This design was run with a modified .lib file in place of the original IHP SG13G2 PDK's. Gate delays, capacitances and power were changed (see the excerpt below), so these are not the results of the original IHP SG13G2. The PDK's .lef, .gds and wire RC files are unchanged.

<file path="config.mk">
export PLATFORM = ihp-sg13g2
export DESIGN_NAME = decode_stage
export DESIGN_NICKNAME = d
export VERILOG_FILES = /design/src/rtl/decode_stage.sv
export SDC_FILE = /design/constraint.sdc
export NUM_CORES = 1
export LEC_CHECK = 0
export ABC_AREA = 1
export BUFFER_PORTS_ARGS = -buffer_cell sg13g2_buf_2
export CORE_MARGIN = 17
export CORE_UTILIZATION = 45
export DETAILED_ROUTE_END_ITERATION = 10
export GPL_TIMING_DRIVEN = 0
export LIB_FILES = /design/modified/sg13g2_stdcell_typ_1p20V_25C.lib
export PLACE_DENSITY = 0.63
export SKIP_CTS_REPAIR_TIMING = 1
export SYNTH_ARGS = -nofsm -noshare
export SYNTH_HDL_FRONTEND = slang
export SYNTH_SLANG_ARGS = --single-unit
</file>
<file path="constraint.sdc">
create_clock -name clk -period 1.11 [get_ports clk]
set_input_delay 0.222 -clock clk [delete_from_list [all_inputs] [get_ports clk]]
set_output_delay 0.222 -clock clk [all_outputs]
set_load 0.01 [all_outputs]
</file>
<file path="src/rtl/decode_stage.sv">
// decode_stage: instruction FIFO, registered decode and HI/LO plus load-use interlocks.
// Define DECODE_ILLEGAL_TRAP_EN to drop undecodable instructions and pulse illegal.
module decode_stage #(
    parameter int DEPTH   = 4,
    parameter int MUL_LAT = 4,
    parameter int PC_W    = 32
) (
    input  logic            clk,
    input  logic            rst,
    input  logic            flush,
    input  logic            in_valid,
    output logic            in_ready,
    input  logic [31:0]     in_instr,
    input  logic [PC_W-1:0] in_pc,
    output logic            out_valid,
    input  logic            out_ready,
    output logic [31:0]     out_instr,
    output logic [PC_W-1:0] out_pc,
    output logic            RegDst,
    output logic            Branch,
    output logic            MemRead,
    output logic            MemtoReg,
    output logic            ALUOp,
    output logic            MULOp,
    output logic            MemWrite,
    output logic            ALUSrc,
    output logic            RegWrite,
    output logic            ShiftSel,
    output logic [5:0]      Func,
    output logic            illegal
);
    localparam int AW = $clog2(DEPTH);

    typedef struct packed {
        logic       regDst;
        logic       branch;
        logic       memRead;
        logic       memtoReg;
        logic       aluOp;
        logic       mulOp;
        logic       memWrite;
        logic       aluSrc;
        logic       regWrite;
        logic       shiftSel;
        logic [5:0] func;
    } ctrlT;

    logic [PC_W+31:0] mem [DEPTH];
    logic [AW:0]      wrPtr, rdPtr;
    logic [31:0]      headInstr;
    logic [PC_W-1:0]  headPc;
    logic [5:0]       opcode, funct;
    logic [4:0]       rs, rt, luReg;
    logic [3:0]       busy;
    logic             headValid, full, push, pop, load, drop, stall, legal, isMul, isMfhilo, luValid;
    ctrlT             dec, ctrlQ;

`ifdef DECODE_ILLEGAL_TRAP_EN
    localparam bit TrapEn = 1'b1;
    always_ff @(posedge clk) illegal <= rst ? 1'b0 : drop;
`else
    localparam bit TrapEn = 1'b0;
    assign illegal = 1'b0;
`endif

    assign headValid = wrPtr != rdPtr;
    assign full = (wrPtr[AW] != rdPtr[AW]) && (wrPtr[AW-1:0] == rdPtr[AW-1:0]);
    assign in_ready = !full;
    assign push = in_valid && in_ready && !flush;
    assign {headPc, headInstr} = mem[rdPtr[AW-1:0]];
    assign opcode = headInstr[31:26];
    assign funct = headInstr[5:0];
    assign rs = headInstr[25:21];
    assign rt = headInstr[20:16];

    always_comb begin
        dec = '0;
        legal = 1'b1;
        case (opcode)
            6'h00: case (funct)
                6'h20, 6'h21, 6'h22, 6'h23, 6'h00, 6'h04, 6'h03, 6'h07, 6'h02, 6'h06, 6'h24,
                6'h25, 6'h26, 6'h27, 6'h2a, 6'h2b, 6'h0b, 6'h0a, 6'h10, 6'h12, 6'h09: begin
                    dec.regDst = 1'b1;
                    dec.aluOp = 1'b1;
                    dec.regWrite = 1'b1;
                    dec.func = funct;
                end
                6'h18, 6'h19, 6'h11, 6'h13, 6'h08: begin
                    dec.aluOp = 1'b1;
                    dec.func = funct;
                end
                default: legal = 1'b0;
            endcase
            6'h1c: case (funct)
                6'h00, 6'h01, 6'h04, 6'h05: begin
                    dec.mulOp = 1'b1;
                    dec.func = funct;
                end
                6'h02: begin
                    dec.mulOp = 1'b1;
                    dec.regWrite = 1'b1;
                    dec.regDst = 1'b1;
                    dec.func = funct;
                end
                default: legal = 1'b0;
            endcase
            // ADDI/ADDIU/ANDI/ORI map their low opcode bits onto the matching R-type funct
            6'h08, 6'h09, 6'h0c, 6'h0d, 6'h0f: begin
                dec.aluOp = 1'b1;
                dec.aluSrc = 1'b1;
                dec.regWrite = 1'b1;
                dec.shiftSel = opcode == 6'h0f;
                dec.func = (opcode == 6'h0f) ? 6'h20 : {3'b100, opcode[2:0]};
            end
            6'h23: begin
                dec.memRead = 1'b1;
                dec.memtoReg = 1'b1;
                dec.aluSrc = 1'b1;
                dec.regWrite = 1'b1;
                dec.aluOp = 1'b1;
                dec.func = 6'h21;
            end
            6'h2b: begin
                dec.memWrite = 1'b1;
                dec.aluSrc = 1'b1;
                dec.aluOp = 1'b1;
                dec.func = 6'h21;
            end
            6'h04, 6'h05: begin
                dec.branch = 1'b1;
                dec.aluOp = 1'b1;
                dec.func = 6'h22;
            end
            default: legal = 1'b0;
        endcase
    end

    assign isMul = legal && ((opcode == 6'h00 && (funct == 6'h18 || funct == 6'h19)) || opcode == 6'h1c);
    assign isMfhilo = opcode == 6'h00 && (funct == 6'h10 || funct == 6'h12);
    // HI/LO reads may issue on the edge where the counter expires, hence > 1 rather than != 0
    assign stall = (isMfhilo && busy > 4'd1) || (luValid && (rs == luReg || rt == luReg));
    assign drop = TrapEn && headValid && !legal && !flush;
    assign load = (!out_valid || out_ready) && headValid && !stall && !flush && !drop;
    assign pop = load || drop;

    always_ff @(posedge clk) if (push) mem[wrPtr[AW-1:0]] <= {in_pc, in_instr};

    always_ff @(posedge clk) begin
        if (rst || flush) begin
            wrPtr <= '0;
            rdPtr <= '0;
        end else begin
            wrPtr <= wrPtr + (AW+1)'(push);
            rdPtr <= rdPtr + (AW+1)'(pop);
        end
    end

    always_ff @(posedge clk) busy <= rst ? 4'd0 : (load && isMul) ? 4'(MUL_LAT) : busy - 4'(busy != 4'd0);

    // Tracks an LW(rt!=0) in the output register so its consumer is held off one slot
    always_ff @(posedge clk) begin
        if (rst || flush) begin
            luValid <= 1'b0;
            luReg <= '0;
        end else if (load) begin
            luValid <= opcode == 6'h23 && rt != 5'd0;
            luReg <= rt;
        end else if (out_ready) begin
            luValid <= 1'b0;
        end
    end

    always_ff @(posedge clk) begin
        if (rst) begin
            out_valid <= 1'b0;
            out_instr <= '0;
            out_pc <= '0;
            ctrlQ <= '0;
        end else if (flush) begin
            out_valid <= 1'b0;
        end else if (load) begin
            out_valid <= 1'b1;
            out_instr <= headInstr;
            out_pc <= headPc;
            ctrlQ <= dec;
        end else if (out_ready) begin
            out_valid <= 1'b0;
        end
    end

    assign {RegDst, Branch, MemRead, MemtoReg, ALUOp, MULOp, MemWrite, ALUSrc, RegWrite, ShiftSel, Func} = ctrlQ;
endmodule

</file>
<file path="ihp-sg13g2_excerpts/config.mk">
# Excerpt of ihp-sg13g2/config.mk
# The design's config.mk overrides what is set with ?=.
export DONT_USE_CELLS += \
sg13g2_lgcp_1 \
sg13g2_sighold \
sg13g2_slgcp_1 \
sg13g2_dfrbp_2
export MIN_ROUTING_LAYER    ?= Metal2
export MAX_ROUTING_LAYER    ?= Metal5
</file>
<file path="ihp-sg13g2_excerpts/tech.lef">
# Excerpt of ihp-sg13g2/lef/sg13g2_tech.lef
LAYER Metal2
  TYPE ROUTING ;
  DIRECTION VERTICAL ;
  PITCH 0.48 ;
  WIDTH 0.20 ;
END Metal2
LAYER Metal3
  TYPE ROUTING ;
  DIRECTION HORIZONTAL ;
  PITCH 0.42 ;
  WIDTH 0.20 ;
END Metal3
LAYER Metal4
  TYPE ROUTING ;
  DIRECTION VERTICAL ;
  PITCH 0.48 ;
  WIDTH 0.20 ;
END Metal4
LAYER Metal5
  TYPE ROUTING ;
  DIRECTION HORIZONTAL ;
  PITCH 0.42 ;
  WIDTH 0.20 ;
END Metal5
# Excerpt of ihp-sg13g2/lef/sg13g2_stdcell.lef
SITE CoreSite
  CLASS CORE ;
  SIZE 0.48 BY 3.78 ;
END CoreSite
</file>
<file path="ihp-sg13g2_excerpts/setRC.tcl">
# Excerpt of ihp-sg13g2/setRC.tcl
# kohm/um and pF/um, for estimates until the routed wires are extracted.
set_layer_rc -layer Metal2 -resistance 2.53519E-03 -capacitance 1.69121E-04
set_layer_rc -layer Metal3 -resistance 1.54329E-03 -capacitance 1.82832E-04
set_layer_rc -layer Metal4 -resistance 6.31424E-04 -capacitance 1.66454E-04
set_layer_rc -layer Metal5 -resistance 6.84051E-04 -capacitance 8.57431E-05
set_wire_rc -signal -resistance 2.07259E-03 -capacitance 1.73072E-04
set_wire_rc -clock -resistance 2.48603E-03 -capacitance 1.44812E-04
</file>
<file path="ihp-sg13g2_excerpts/modified/cells.lib">
/* modified .lib: these are not the original PDK's values */
/* Excerpt of the modified library that the flow read. Cells: for some kinds of gate, the type with
   the most total area after synthesis of the first run. It also covers part of the worst setup path
   after layout of the first run. Some of that path's arcs have their delay table, with only the
   index points near the path's slews and loads. The other tables are samples, cut to their first
   index points. Everything else is left out. */
/* /design/modified/sg13g2_stdcell_typ_1p20V_25C.lib (modified) */
library (sg13g2_stdcell_typ_1p20V_25C) {
  delay_model : table_lookup;
  capacitive_load_unit (1,pf);
  leakage_power_unit : "1pW";
  time_unit : "1ns";
  voltage_unit : "1V";
  input_threshold_pct_fall : 50;
  input_threshold_pct_rise : 50;
  nom_voltage : 1.2;
  output_threshold_pct_fall : 50;
  output_threshold_pct_rise : 50;
  slew_lower_threshold_pct_fall : 20;
  slew_lower_threshold_pct_rise : 20;
  slew_upper_threshold_pct_fall : 80;
  slew_upper_threshold_pct_rise : 80;
  power_lut_template (POWER_7x7ds1) {
    variable_1 : input_transition_time;
    variable_2 : total_output_net_capacitance;
  }
  lu_table_template (TIMING_DELAY_7x7ds1) {
    variable_1 : input_net_transition;
    variable_2 : total_output_net_capacitance;
  }
  power_lut_template (passive_POWER_7x1ds1) {
    variable_1 : input_transition_time;
  }
  cell (sg13g2_a21oi_1) {
    area : 9.072;
    cell_leakage_power : 227.809;
    pin (Y) {
      direction : "output";
      function : "!((A1*A2)+B1)";
      max_capacitance : 0.3;
      internal_power () {
        related_pin : "B1";
        rise_power (POWER_7x7ds1) {
          index_1 ("0.0186, 0.0966");
          index_2 ("0.001, 0.0234");
          values ( \
            "0.00196225, 0.00235377", \
            "0.00191024, 0.00213601" \
          );
        }
      }
    }
    pin (A1) {
      direction : "input";
      capacitance : 0.00280295;
    }
    pin (A2) {
      direction : "input";
      capacitance : 0.00283603;
    }
    pin (B1) {
      direction : "input";
      capacitance : 0.00267681;
    }
  }
  cell (sg13g2_a21oi_2) {
    area : 14.5152;
    pin (Y) {
      direction : "output";
      function : "!((A1*A2)+B1)";
      max_capacitance : 0.6;
      timing () {
        related_pin : "A2";
        timing_sense : negative_unate;
        timing_type : combinational;
        cell_fall (TIMING_DELAY_7x7ds1) {
          index_1 ("0.0186, 0.0966");
          index_2 ("0.001, 0.0468");
          values ( \
            "0.0289148, 0.0979267", \
            "0.0487774, 0.124472" \
          );
        }
      }
    }
    pin (A1) {
      direction : "input";
      capacitance : 0.00540613;
    }
    pin (A2) {
      direction : "input";
      capacitance : 0.00565466;
    }
    pin (B1) {
      direction : "input";
      capacitance : 0.0052453;
    }
  }
  cell (sg13g2_and2_1) {
    area : 9.072;
    cell_leakage_power : 174.765;
    pin (X) {
      direction : "output";
      function : "(A*B)";
      max_capacitance : 0.3;
    }
    pin (A) {
      direction : "input";
      capacitance : 0.00183064;
    }
    pin (B) {
      direction : "input";
      capacitance : 0.00182601;
    }
  }
  cell (sg13g2_and3_1) {
    area : 12.7008;
    pin (X) {
      direction : "output";
      function : "(A*B*C)";
      max_capacitance : 0.3;
      timing () {
        related_pin : "A";
        timing_sense : positive_unate;
        timing_type : combinational;
        cell_rise (TIMING_DELAY_7x7ds1) {
          index_1 ("0.0186, 0.0966, 0.174");
          index_2 ("0.001, 0.0234");
          values ( \
            "0.0521422, 0.0959946", \
            "0.070586, 0.114734", \
            "0.0840124, 0.129051" \
          );
        }
      }
    }
    pin (A) {
      direction : "input";
      capacitance : 0.00182572;
    }
    pin (B) {
      direction : "input";
      capacitance : 0.00181038;
    }
    pin (C) {
      direction : "input";
      capacitance : 0.00181619;
    }
  }
  cell (sg13g2_buf_16) {
    area : 45.36;
    pin (X) {
      direction : "output";
      function : "A";
      max_capacitance : 4.8;
      timing () {
        related_pin : "A";
        timing_sense : positive_unate;
        timing_type : combinational;
        cell_fall (TIMING_DELAY_7x7ds1) {
          index_1 ("0.0186, 0.0966");
          index_2 ("0.001, 0.3744");
          values ( \
            "0.0467109, 0.0958744", \
            "0.0741162, 0.124237" \
          );
        }
      }
    }
    pin (A) {
      direction : "input";
      capacitance : 0.0129579;
    }
  }
  cell (sg13g2_buf_8) {
    area : 23.5872;
    cell_leakage_power : 1232.99;
    pin (X) {
      direction : "output";
      function : "A";
      max_capacitance : 2.4;
    }
    pin (A) {
      direction : "input";
      capacitance : 0.00650999;
    }
  }
  cell (sg13g2_dfrbpq_1) {
    area : 48.9888;
    cell_leakage_power : 1000.61;
    pin (Q) {
      direction : "output";
      function : "IQ";
      max_capacitance : 0.3;
      timing () {
        related_pin : "CLK";
        timing_sense : non_unate;
        timing_type : rising_edge;
        cell_fall (TIMING_DELAY_7x7ds1) {
          index_1 ("0.0186, 0.0966, 0.174");
          index_2 ("0.001, 0.0234, 0.039");
          values ( \
            "0.0910282, 0.12338, 0.143801", \
            "0.113217, 0.145643, 0.166146", \
            "0.128134, 0.160543, 0.181023" \
          );
        }
      }
    }
    pin (CLK) {
      direction : "input";
      capacitance : 0.00240962;
      internal_power () {
        rise_power (passive_POWER_7x1ds1) {
          index_1 ("0.0186, 0.0966, 0.174");
          values ( \
            "0.0117096, 0.0113001, 0.0113281" \
          );
        }
      }
    }
    pin (D) {
      direction : "input";
      capacitance : 0.00123507;
    }
    pin (RESET_B) {
      direction : "input";
      capacitance : 0.00442539;
    }
    ff (IQ,IQN) {
      clear : "RESET_B'";
      clocked_on : "CLK";
      next_state : "D";
    }
  }
  cell (sg13g2_inv_1) {
    area : 5.4432;
    cell_leakage_power : 109.626;
    pin (Y) {
      direction : "output";
      function : "!(A)";
      max_capacitance : 0.3;
      timing () {
        related_pin : "A";
        timing_sense : negative_unate;
        timing_type : combinational;
        cell_rise (TIMING_DELAY_7x7ds1) {
          index_1 ("0.0186, 0.0966, 0.174");
          index_2 ("0.001, 0.0234");
          values ( \
            "0.0185082, 0.0764072", \
            "0.0358501, 0.114641", \
            "0.0445134, 0.144927" \
          );
        }
      }
    }
    pin (A) {
      direction : "input";
      capacitance : 0.00286745;
    }
  }
  cell (sg13g2_mux2_1) {
    area : 18.144;
    cell_leakage_power : 416.313;
    pin (X) {
      direction : "output";
      function : "(!S*A0)+(S*A1)";
      max_capacitance : 0.3;
      timing () {
        related_pin : "A0";
        timing_sense : positive_unate;
        timing_type : combinational;
        cell_rise (TIMING_DELAY_7x7ds1) {
          index_1 ("0.0186, 0.0966, 0.174");
          index_2 ("0.001, 0.0234, 0.039");
          values ( \
            "0.043547, 0.0824729, 0.10694", \
            "0.0631221, 0.102231, 0.126752", \
            "0.0764428, 0.116044, 0.140644" \
          );
        }
      }
      internal_power () {
        related_pin : "S";
        rise_power (POWER_7x7ds1) {
          index_1 ("0.0186, 0.0966, 0.174");
          index_2 ("0.001, 0.0234");
          values ( \
            "0.0137059, 0.0142806", \
            "0.013568, 0.0141136", \
            "0.0135209, 0.0139595" \
          );
        }
      }
    }
    pin (A0) {
      direction : "input";
      capacitance : 0.00258591;
    }
    pin (A1) {
      direction : "input";
      capacitance : 0.00268269;
    }
    pin (S) {
      direction : "input";
      capacitance : 0.00469679;
    }
  }
  cell (sg13g2_nand2_1) {
    area : 7.2576;
    cell_leakage_power : 158.429;
    pin (Y) {
      direction : "output";
      function : "!(A*B)";
      max_capacitance : 0.3;
    }
    pin (A) {
      direction : "input";
      capacitance : 0.00268391;
    }
    pin (B) {
      direction : "input";
      capacitance : 0.00276965;
    }
  }
  cell (sg13g2_nand2_2) {
    area : 10.8864;
    pin (Y) {
      direction : "output";
      function : "!(A*B)";
      max_capacitance : 0.6;
      timing () {
        related_pin : "A";
        timing_sense : negative_unate;
        timing_type : combinational;
        cell_rise (TIMING_DELAY_7x7ds1) {
          index_1 ("0.0186, 0.0966");
          index_2 ("0.001, 0.0468");
          values ( \
            "0.0194226, 0.0823584", \
            "0.0370233, 0.122884" \
          );
        }
      }
    }
    pin (A) {
      direction : "input";
      capacitance : 0.00520021;
    }
    pin (B) {
      direction : "input";
      capacitance : 0.00531321;
    }
  }
  cell (sg13g2_nor2_1) {
    area : 7.2576;
    cell_leakage_power : 103.654;
    pin (Y) {
      direction : "output";
      function : "!(A+B)";
      max_capacitance : 0.3;
    }
    pin (A) {
      direction : "input";
      capacitance : 0.00261498;
    }
    pin (B) {
      direction : "input";
      capacitance : 0.00251039;
    }
  }
  cell (sg13g2_nor2b_2) {
    area : 12.7008;
    pin (Y) {
      direction : "output";
      function : "!(A+!B_N)";
      max_capacitance : 0.6;
      timing () {
        related_pin : "A";
        timing_sense : negative_unate;
        timing_type : combinational;
        cell_fall (TIMING_DELAY_7x7ds1) {
          index_1 ("0.0186, 0.0966");
          index_2 ("0.001, 0.0468, 0.078");
          values ( \
            "0.0178465, 0.0678286, 0.099939", \
            "0.034973, 0.108947, 0.143669" \
          );
        }
      }
    }
    pin (A) {
      direction : "input";
      capacitance : 0.00487762;
    }
    pin (B_N) {
      direction : "input";
      capacitance : 0.0023052;
    }
  }
  cell (sg13g2_o21ai_1) {
    area : 9.072;
    cell_leakage_power : 255.813;
    pin (Y) {
      direction : "output";
      function : "!((A1+A2)*B1)";
      max_capacitance : 0.3;
      timing () {
        related_pin : "A2";
        timing_sense : negative_unate;
        timing_type : combinational;
        cell_rise (TIMING_DELAY_7x7ds1) {
          index_1 ("0.0186, 0.0966");
          index_2 ("0.001, 0.0234");
          values ( \
            "0.0456174, 0.168764", \
            "0.06856, 0.196554" \
          );
        }
      }
    }
    pin (A1) {
      direction : "input";
      capacitance : 0.00333783;
    }
    pin (A2) {
      direction : "input";
      capacitance : 0.00330719;
    }
    pin (B1) {
      direction : "input";
      capacitance : 0.00317753;
    }
  }
  cell (sg13g2_tiehi) {
    area : 7.2576;
    cell_leakage_power : 127.165;
    pin (L_HI) {
      direction : "output";
      function : "1";
    }
  }
  cell (sg13g2_xnor2_1) {
    area : 14.5152;
    cell_leakage_power : 407.063;
    pin (Y) {
      direction : "output";
      function : "!(A^B)";
      max_capacitance : 0.3;
      timing () {
        related_pin : "A";
        timing_sense : non_unate;
        timing_type : combinational;
        cell_rise (TIMING_DELAY_7x7ds1) {
          index_1 ("0.0186, 0.0966");
          index_2 ("0.001, 0.0234, 0.039");
          values ( \
            "0.0456927, 0.156589, 0.232131", \
            "0.0688278, 0.18361, 0.259458" \
          );
        }
      }
    }
    pin (A) {
      direction : "input";
      capacitance : 0.00371038;
    }
    pin (B) {
      direction : "input";
      capacitance : 0.00335828;
    }
  }
}
</file>
The following results are with the modified .lib, not the original.
== Word-level counts from Yosys, hierarchy flattened ==
Memory sizes are Yosys's and may differ from the RTL's. A register that Yosys moved wholly into a read port is not among the register bits.
Cells that the tools add are included.

* Flip-flop bits (word level): 97
* Bits in writable memories: 256
* Bits of input ports: 69
* Word-level logic and storage cells: 134
* Memories: 1

{| class="wikitable"
|+ Memories
! memory !! words !! bits a word !! rd ports !! clocked after memory_dff !! wr ports !! RTL line !! RTL
|-
| mem || 4 || 64 || 1 || 1 || 1 || 48 || <nowiki>logic [PC_W+31:0] mem [DEPTH];</nowiki>
|}

* $add $sub $neg: 3
* Magnitude comparators: 1
* Equal/unequal tests: 42
* Muxes and demuxes: 25
* Bitwise gates (word level): 1
* Reduce and logical (&&, ||, !) cells: 41

{| class="wikitable"
|+ Operator list
! operator !! number
|-
| equality test 6 bit (second input constant) || 12
|-
| equality test 6 x 4 -> 1 bit (second input constant) || 9
|-
| equality test 6 x 5 -> 1 bit (second input constant) || 7
|-
| equality test 6 x 3 -> 1 bit (second input constant) || 6
|-
| one-hot mux 6 bit (5 select lines) || 1
|-
| OR reduction 26 bit || 1
|-
| OR reduction 21 bit || 1
|-
| two-way mux 1 bit || 14
|-
| logical AND 1 bit || 13
|-
| equality test 6 x 2 -> 1 bit (second input constant) || 2
|-
| zero test 6 bit || 2
|-
| two-way mux 6 bit || 2
|-
| equality test 5 bit || 2
|-
| OR reduction 5 bit || 2
|-
| OR reduction 9 bit || 1
|-
| OR reduction 2 bit || 4
|-
| logical OR 1 bit || 7
|-
| OR reduction 7 bit || 1
|-
| adder 3 x 1 -> 3 bit || 2
|-
| equality test 6 x 1 -> 1 bit (second input constant) || 1
|-
| two-way mux 3 bit || 2
|-
| one-hot mux 1 bit (3 select lines) || 2
|-
| OR reduction 6 bit || 1
|-
| nonzero test 5 bit || 1
|-
| 12 further kinds || 17
|}

== Longest topological paths before layout ==
Gate-level depths: netlist of the first run.

* Word-level depth: 10
* Depth in mapped cells: 19
* Mapped depth without buffers: 16

== Worst setup path after synthesis of the first run ==
OpenSTA, ideal clock, no wires.

* Kind: register to register
* From: register rdPtr[0]
* To: register rdPtr[2]
* Data arrival time: 960 ps
* Setup slack: 83 ps
* Cell stages (with the launch flop): 19
* Clock period less this slack: 1027 ps
* Cell sequence: dfrbpq_1 > buf_8 > buf_16 > buf_16 > buf_16 > buf_8 > o21ai_1 > and2_1 > a21oi_1 > and3_1 > nand2_1 > a21oi_2 > nor2b_2 > buf_8 > buf_16 > and3_2 > nor2_2 > inv_1 > and2_1

* Word-level cells in the longest chain between the ends: 5

{| class="wikitable"
|+ Ends and longest elaborated chain
! element !! RTL line !! RTL
|-
| start: declaration || 49 || <nowiki>logic [AW:0] wrPtr, rdPtr;</nowiki>
|-
| start signal: assignment || 154 || <nowiki>rdPtr <= rdPtr + (AW+1)'(pop);</nowiki>
|-
| != test 3 bit || 66 || <nowiki>assign headValid = wrPtr != rdPtr;</nowiki>
|-
| logical AND 1 bit (3 in series) || 143 || <nowiki>assign load = (!out_valid || out_ready) && headValid && !stall && !flush && !drop;</nowiki>
|-
| adder 3 x 1 -> 3 bit * || 154 ||
|}

Every way passes the cells marked *; elsewhere a longest branch is shown, timed or not.
A chain may end at the register's enable or synchronous reset.

== Worst setup path in the final report of the first run ==
* From: register rdPtr[0]
* To: register out_pc[16]

* Word-level cells in the longest chain between the ends: 5

{| class="wikitable"
|+ Ends and longest elaborated chain
! element !! RTL line !! RTL
|-
| != test 3 bit || 66 ||
|-
| logical AND 1 bit (3 in series) || 143 ||
|-
| AND reduction 2 bit (no source line) || - ||
|-
| end signal: assignment || 184 || <nowiki>out_pc <= headPc;</nowiki>
|-
| end: declaration || 18 || <nowiki>output logic [PC_W-1:0] out_pc,</nowiki>
|}

No other way between the ends.

== Use of the excerpt's cells after synthesis of the first run ==
{| class="wikitable"
|+ Instances and area
! library cell !! number !! area (µm²)
|-
| dfrbpq_1 || 352 || 17244.1
|-
| mux2_1 || 240 || 4354.6
|-
| a21oi_1 || 248 || 2249.9
|-
| nand2_1 || 257 || 1865.2
|-
| buf_8 || 42 || 990.7
|-
| o21ai_1 || 36 || 326.6
|-
| nor2_1 || 44 || 319.3
|-
| inv_1 || 54 || 293.9
|-
| and2_1 || 20 || 181.4
|-
| buf_16 || 4 || 181.4
|-
| a21oi_2 || 11 || 159.7
|-
| nand2_2 || 14 || 152.4
|-
| and3_1 || 9 || 114.3
|-
| xnor2_1 || 5 || 72.6
|-
| nor2b_2 || 4 || 50.8
|-
| tiehi || 1 || 7.3
|-
| types not in the excerpt (18) || 171 || 1720.1
|-
| total || 1512 || 30284.2
|}

== Worst setup path after layout of the first run, arc by arc ==
With extracted wires. A load is pins plus wire; the timer also models wire resistance, so a delay can differ from the table's value at that load.

* Kind: register to register
* Launch clock arrival: 0.2102 ns

{| class="wikitable"
|+ Arcs
! library cell !! timing arc !! edge in and out !! input wire delay (ns) !! slew at the input (ns) !! output load (pF) !! cell delay (ns) !! output arrival (ns)
|-
| dfrbpq_1 || CLK to Q || rise to fall || 0.0000 || 0.0177 || 0.0068 || 0.0991 || 0.3092
|-
| buf_8 || A to X || fall to fall || 0.0000 || 0.0177 || 0.0366 || 0.0555 || 0.3648
|-
| buf_16 || A to X || fall to fall || 0.0003 || 0.0209 || 0.0296 || 0.0512 || 0.4162
|-
| buf_16 || A to X || fall to fall || 0.0009 || 0.0159 || 0.0495 || 0.0517 || 0.4688
|-
| buf_16 || A to X || fall to fall || 0.0021 || 0.0184 || 0.0198 || 0.0491 || 0.5199
|-
| buf_16 || A to X || fall to fall || 0.0003 || 0.0146 || 0.0308 || 0.0492 || 0.5694
|-
| buf_16 || A to X || fall to fall || 0.0005 || 0.0159 || 0.0173 || 0.0479 || 0.6178
|-
| buf_16 || A to X || fall to fall || 0.0002 || 0.0142 || 0.0401 || 0.0501 || 0.6680
|-
| buf_16 || A to X || fall to fall || 0.0012 || 0.0171 || 0.0165 || 0.0482 || 0.7175
|-
| buf_16 || A to X || fall to fall || 0.0001 || 0.0141 || 0.0376 || 0.0498 || 0.7673
|-
| o21ai_1 || A2 to Y || fall to rise || 0.0010 || 0.0167 || 0.0158 || 0.1260 || 0.8943
|-
| a21oi_1 || A1 to Y || rise to fall || 0.0003 || 0.1431 || 0.0043 || 0.0688 || 0.9635
|-
| a21oi_1 || B1 to Y || fall to rise || 0.0000 || 0.0462 || 0.0037 || 0.0499 || 1.0134
|-
| and3_1 || A to X || rise to rise || 0.0000 || 0.0439 || 0.0067 || 0.0692 || 1.0827
|-
| nand2_2 || A to Y || rise to fall || 0.0001 || 0.0260 || 0.0071 || 0.0412 || 1.1239
|-
| a21oi_2 || A2 to Y || fall to rise || 0.0000 || 0.0320 || 0.0202 || 0.0798 || 1.2037
|-
| nor2b_2 || A to Y || rise to fall || 0.0006 || 0.0757 || 0.0088 || 0.0418 || 1.2462
|-
| buf_8 || A to X || fall to fall || 0.0001 || 0.0278 || 0.0491 || 0.0622 || 1.3085
|-
| buf_16 || A to X || fall to fall || 0.0006 || 0.0243 || 0.0210 || 0.0513 || 1.3604
|-
| buf_16 || A to X || fall to fall || 0.0004 || 0.0149 || 0.1209 || 0.0584 || 1.4191
|-
| buf_16 || A to X || fall to fall || 0.0060 || 0.0303 || 0.0223 || 0.0536 || 1.4787
|-
| buf_16 || A to X || fall to fall || 0.0005 || 0.0152 || 0.0384 || 0.0503 || 1.5295
|-
| buf_16 || A to X || fall to fall || 0.0004 || 0.0168 || 0.0753 || 0.0550 || 1.5849
|-
| nand2_2 || A to Y || fall to rise || 0.0016 || 0.0216 || 0.0149 || 0.0393 || 1.6258
|-
| a21oi_2 || A2 to Y || rise to fall || 0.0003 || 0.0439 || 0.0029 || 0.0384 || 1.6645
|}

* Data arrival time: 1.6645 ns
* Data required time: 1.2525 ns
* Setup slack: -0.4120 ns

The following results are with the modified .lib, not the original.
==> metrics.md, run 1 <==
| Metric | Value |
|---|---|
| Outcome | finished with violations |
| Failing checks | setup timing |
| Core ar. | 66500 sq um |
| Hold Path End | mem[0][63] |
| Buf/Inv on CP | 15 |
| Syn avg cell area | 20.0 sq um |
| Clk sinks | 352 |
| Die area | 86100 sq um |
| Crit path required time | 1.25 ns |
| Area Growth Syn to Fin | 38.1% |
| Simple-gate share of the synthesized area | 10.4% |
| Post-synth top area cell | dfrbpq_1 |
| Worst-path maximum fanout | 8 |
| Initial Util | 45.5% |
| Clk_skew | 0.00748 ns |
| R2r startpoint | rdPtr[0] |
| Reg-to-Reg End | out_pc[16] |
| Total Power | 0.0348 W |
| Pre-CTS setup slack | -1.47 ns |
| Tapcell Cnt | 0 |
| H-tree depth | 3 |
| CTS Buf Count | 53 |
| Ports | 152 |
| Crit path DAT | 1.66 ns |
| Top cell type's share of synthesized area | 56.9% |
| Largest net degree at the start of global routing | 9 |
| Largest family of logic cells by synthesized area | multiplexers |
| MaxCap Viol Count | 0 |
| Fmax | 657 MHz |
| Total Routed Length | 71.5 mm |
| Cells after Synth | 1512 |
| Crit path kind | reg -> reg |
| Slew headroom | 90.5% |
| R2r setup slk | -0.41 ns |
| Post-route ant nets | 0 |
| Crit-path cells | buf_8, buf_16, buf_16, buf_16, buf_16, buf_16, buf_16, buf_16, buf_16, o21ai_1, a21oi_1, a21oi_1, and3_1, nand2_2, a21oi_2, nor2b_2, buf_8, buf_16, buf_16, buf_16, buf_16, buf_16, nand2_2, a21oi_2 |
| Via count | 12700 |
| RSZ-0062 raised after global routing | yes |
| Setup TNS | -110.08 ns |
| Metal4 wire length | 1.95 mm |
| Wire length on Metal2 | 36.6 mm |
| Worst-path clk slew | 0.02 ns |
| Count of final hold-check violations | 0 |
| Die height | 293 um |
| Total grt overflow | 0 |
| Min-delay worst type | in -> reg |
| Maximum vdd drop | 26.1 mV |
| Worst-Margin Slew | 0.238 ns |
| # port buffers | 149 |
| Placer Congestion | 0.489 |
| Die W | 293 um |
| Type of origin of the critical path | flop |
| Hold path startpoint | in_pc[31] |
| Share of layout cells above drive strength 1 | 27.0% |
| Slowest-stage cell, CP | o21ai_1 |
| Antenna cells | 0 |
| Top Layer Used | Metal5 |
| Initial antenna violation count | 0 |
| All-Layer GR Usage | 10.3% |
| Area occupied by multi-input gates | 11700 sq um |
| Largest delay contributor family on the critical path | buffers and inverters |
| Area fraction in compound gates after synthesis | 10.7% |
| Post-synthesis sequential area ratio | 56.9% |
| Slack of the critical path | -0.412 ns |
| DR iter-0 viols | 684 |
| Leak Pwr | 3960 nW |
| Slew Limit Fails | 0 |
| Slowest Stage Delay on Critical Path | 0.13 ns |
| Worst skew pair latency | 0.22 ns |
| DRT Pass-1 Iters | 5 |
| CTS tree | done |
| Nets | 2315 |
| Final period util | 137% |
| Yosys reg bits | 352 |
| Routed wire per std cell | 31.8 um |
| Detail Route Metal3 WL | 32.8 mm |
| Num rows | 68 |
| Top cell by count, worst path | buf_16 |
| Post-synth top flop | dfrbpq_1 |
| Post-DP HPWL | 53.3 mm |
| Number of global-route vias before repair | 13200 |
| XOR/XNOR share of the synthesized area | 0.431% |
| Max-fanout violation count | 0 |
| Mux share of post-synthesis cell area | 14.4% |
| FILL cells | 3201 |
| PwrDens | 833 nW/um^2 |
| Min Tclk post-route | 1.52 ns |
| Storage element area | 17200 sq um |
| R2R cell count | 24 |
| Netlist cell types | 34 |
| Via/cell ratio | 5.67 |
| Clock Tree Root | buf_8 |
| DRC | 0 |
| CTS Buffer Depth | 3 |
| Yosys warnings | 1 |
| Final Setup Violations | 353 |
| Crit path launch | rdPtr[0] |
| Hold Path Cell Cnt | 2 |
| Post-Syn Area | 30300 sq um |
| Synth area leaders | dfrbpq_1 57%, mux2_1 14%, a21oi_1 7.4% |
| Setup crit end kind | flop |
| First-pass GRT wire length | 101 mm |
layout by cell type (no fill, tap or decap), types with 8 or more instances in the layout:
master    netlist  routed
and2_1         20      16
inv_2           5       8
nand2_1       257     164
buf_1          40     129
dfrbpq_1      352     352
and3_1          9       9
a21oi_2        11      76
buf_4          11       9
mux2_1        240     240
buf_8          42      60
nor2_1         44      28
a22oi_1        47      47
nand3_1        11      11
a21oi_1       248     183
buf_16          4     132
o21ai_1        36      36
tiehi           1     352
inv_1          54      51
nor2_2         15      31
buf_2          14     166
nand2_2        14     107
layout make-up:
type | count | share of cell area [%]
buffer | 110 | 6.11
clock buffer | 57 | 5.71
inverter | 63 | 0.941
multi-input combinational | 984 | 27.9
sequential | 352 | 41.2
tie | 353 | 6.13
timing repair buffer | 329 | 12.0
through the flow:
| step | std cells | util (%) | hold slack (ns) | cell area [sq um] |
|---|---|---|---|---|
| global placement | 2012 | 51.4 | 0.172 | 34200 |
| detailed placement | 2111 | 52.5 | 0.171 | 34900 |
| finish | 2248 | 62.9 | 0.136 | 41800 |
| CTS | 2168 | 56.1 | 0.106 | 37300 |
| floorplan | 1863 | - | 0.163 | 32800 |
| global route | 2248 | 62.9 | 0.0956 | 41800 |
cells by family after synthesis:
group | count (synthesis)
buffers and inverters | 174
AO/OA/AOI/OAI | 342
AND/OR/NAND/NOR | 393
XOR/XNOR | 9
other | 2
multiplexers | 240
flip-flops | 352
worst max path at each step:
stage | to | slack (ns) | cells past startpoint
2_1_floorplan | rdPtr[2] | 0.08 | 18
3_5_place_dp | Func[4] | -1.47 | 23
6_report | out_pc[16] | -0.41 | 24
4_1_cts | out_instr[22] | -1.47 | 23
3_3_place_gp | out_instr[22] | -0.17 | 17
5_1_grt | out_instr[21] | -0.49 | 20
flip-flops by register name, indices dropped and copies added, names as in the netlist, 3 cells and up:
| signal | cells |
|---|---|
| mem | 256 |
| out_instr | 32 |
| out_pc | 32 |
| Func | 6 |
| luReg | 5 |
| busy | 4 |
| rdPtr | 3 |
| wrPtr | 3 |
synth_stat cells, types with 5 or more instances:
cell type and n:
a21oi_1 248, mux2_1 240, dfrbpq_1 352, a22oi_1 47, nand2_1 257, and3_1 9, inv_2 5, nor2_2 15
buf_2 14, buf_1 40, nor3_1 7, xnor2_1 5, inv_1 54, nor2_1 44, o21ai_1 36, and2_1 20
buf_8 42, a21oi_2 11, nand3_1 11, buf_4 11, nand2_2 14
per-layer routing:
metal   GRT usage [%]  vias to the layer above
Metal2           24.0                     5924
Metal4         0.0645                        3
Metal1              -                     6578
Metal3           17.9                      240
Metal5              0                        -
power by group:
group	internal, W	switching, W
clock network	0.00832	0.00337
registers	0.0198	0.000390
logic	0.00177	0.00121
total	0.0299	0.00497
Note: power is estimated with default switching activity, not from simulation.
==> run 2, diff against run 1 <==
--- a/config.mk
+++ b/config.mk
@@ -12,7 +12,6 @@
 export DETAILED_ROUTE_END_ITERATION = 10
 export GPL_TIMING_DRIVEN = 0
 export LIB_FILES = /design/modified/sg13g2_stdcell_typ_1p20V_25C.lib
-export PLACE_DENSITY = 0.63
 export SKIP_CTS_REPAIR_TIMING = 1
 export SYNTH_ARGS = -nofsm -noshare
 export SYNTH_HDL_FRONTEND = slang
The following results are with the modified .lib, not the original.
==> metrics.md, run 2 (synthesis gave the netlist of run 1 again) <==
| Metric | Value |
|---|---|
| Outcome | finished with violations |
| Failing checks | setup timing |
| Maximum vdd drop | 12.7 mV (-51%) |
| Detail Route Metal3 WL | 31.7 mm (-3.4%) |
| Final period util | 136% (-1.3 points) |
| Max-fanout violation count | 0 (unchanged) |
| Die area | 86100 sq um (unchanged) |
| RSZ-0062 raised after global routing | yes |
| Initial Util | 45.5% (unchanged) |
| Crit-path cells | buf_8, buf_16, buf_16, buf_16, buf_16, buf_16, buf_16, buf_2, a21oi_2, a21oi_2, nor2_2, and4_1, buf_1, a21oi_2, nor2b_2, buf_8, buf_16, buf_16, buf_16, buf_1, o21ai_1, a21oi_1 |
| Total Routed Length | 69.7 mm (-2.5%) |
| Largest net degree at the start of global routing | 9 (unchanged) |
| Count of final hold-check violations | 0 (unchanged) |
| CTS Buf Count | 53 (unchanged) |
| Crit path required time | 1.25 ns (about the same) |
| DRT Pass-1 Iters | 5 (unchanged) |
| Metal4 wire length | 1.16 mm (-40%) |
| Post-route ant nets | 0 (unchanged) |
| Antenna cells | 0 (unchanged) |
| Buf/Inv on CP | 14 (-1) |
| Sw frac | 14.1% (-0.20 points) |
| Tapcell Cnt | 0 (unchanged) |
| Slowest Stage Delay on Critical Path | 0.10 ns (-0.03 ns) |
| Most frequent cells in the layout | 352 x dfrbpq_1, 352 x tiehi, 240 x mux2_1, 214 x a21oi_1, 192 x nand2_1 |
| Pint | 0.0298 W (-0.32%) |
| Largest delay contributor family on the critical path | buffers and inverters |
| DRC | 0 (unchanged) |
| Die height | 293 um (unchanged) |
| Slowest-stage cell, CP | dfrbpq_1 |
| Area Growth Syn to Fin | 32.2% |
| First-pass GRT wire length | 101 mm (+0.22%) |
| Total grt overflow | 0 (unchanged) |
| Clock Tree Root | buf_8 |
| Sequential power share | 58.2% (+0.3 points) |
| DR iter-0 viols | 616 (-9.9%) |
| Switching power | 0.00487 W (-2.0%) |
| Clk_skew | 0.00831 ns (+0.000834 ns) |
| Placer Congestion | 0.497 (+1.7%) |
| Worst-path maximum fanout | 8 (unchanged) |
| Num rows | 68 (unchanged) |
| H-tree depth | 3 (unchanged) |
| All-Layer GR Usage | 10.3% (about the same) |
| Type of origin of the critical path | flop |
| Clk sinks | 352 (unchanged) |
| Number of global-route vias before repair | 13300 (+0.45%) |
| Fmax | 664 MHz (+0.99%) |
| Slew headroom | 89.8% (-0.69 points) |
| PwrDens | 865 nW/um^2 (+3.9%) |
| Slack of the critical path | -0.397 ns (+0.0149 ns) |
| Crit path kind | reg -> reg |
| Dpl cell area | 34900 sq um (unchanged) |
| Die W | 293 um (unchanged) |
| Final Setup Violations | 352 (-0.28%) |
| Finished Cell Area | 40000 sq um (-4.3%) |
| Min Tclk post-route | 1.51 ns (-0.0149 ns) |
| Slew Limit Fails | 0 (unchanged) |
| Setup crit end kind | flop |
| Worst-Margin Slew | 0.255 ns (+0.0172 ns) |
| Gate power share | 8.2% (-0.4 points) |
| Share of layout cells above drive strength 1 | 23.7% (-3.3 points) |
| Via/cell ratio | 5.65 (-0.30%) |
| Min-delay worst type | in -> reg |
| Worst-path clk slew | 0.02 ns (about the same) |
| Crit path DAT | 1.65 ns (about the same) |
| Routed wire per std cell | 31.6 um (-0.55%) |
| Wire length on Metal2 | 36.8 mm (+0.47%) |
| CTS tree | done |
| Top cell by count, worst path | buf_16 |
| Nets | 2271 (-1.9%) |
| Worst skew pair latency | 0.22 ns (about the same) |
| # port buffers | 149 (unchanged) |
| Via count | 12500 (-2.3%) |
| Max reg flops | 256 (unchanged) |
| Core ar. | 66500 sq um (unchanged) |
| Post-layout util | 60.2% (-2.7 points) |
| Post-DP HPWL | 53.8 mm (+0.84%) |
| Clock power frac | 33.6% (about the same) |
| Initial antenna violation count | 0 (unchanged) |
| Ports | 152 (unchanged) |
| CTS Buffer Depth | 3 (unchanged) |
| MaxCap Viol Count | 0 (unchanged) |
| Leak Pwr | 4130 nW (+4.3%) |
## run 2: changes by cell type in the layout (fill, tap and decap cells not counted), sizes merged
cell  change
buf      -44
## run 2: final cells by class
cell class              instances  area (sq um)
clock buffers                  57          2390
multi-input cells             984         11400
flip-flops and latches        352         17200
inverters                      63           394
plain buffers                 110          2170
repair buffers                285          3940
tie cells                     353          2560
fillers                      3308         26500
## run 2: per-layer routing
layer,track usage [%],up-vias,part of all wire [%]
Metal1,-,6504,-
Metal2,24.5,5785,53
Metal3,17.5,169,46
Metal4,0,0,1.7
Metal5,0,-,0
## run 2: worst paths after layout
check	startpoint	endpoint	slack, ns	cells past startpoint
worst max-delay path	rdPtr[0]	Func[0]	-0.40	22
worst min-delay path	in_pc[0]	mem[2][32]	0.14	2
worst min register to register	mem[2][13]	mem[2][13]	0.17	1
worst max register to register	rdPtr[0]	Func[0]	-0.40	22
## run 2: stage by stage
step                worst slack, ns  power (W)  TNS, ns  hold WS, ns  std cells
floorplan                    0.0835     0.0220        0        0.163       1863
global placement             -0.161     0.0226   -32.78        0.171       2012
detailed placement            -1.46     0.0228  -380.20        0.173       2111
CTS                           -1.47     0.0343  -383.50        0.109       2168
global route                 -0.477     0.0355  -115.45        0.104       2204
finish                       -0.397     0.0346   -83.27        0.135       2204
## run 2: power by group through the flow
stage               Sequential, W  Clock, W  Combinational, W
floorplan                  0.0201         0           0.00185
global placement           0.0202         0           0.00238
detailed placement         0.0203         0           0.00249
CTS                        0.0202    0.0117           0.00251
global route               0.0202    0.0121           0.00308
finish                     0.0202    0.0116           0.00285
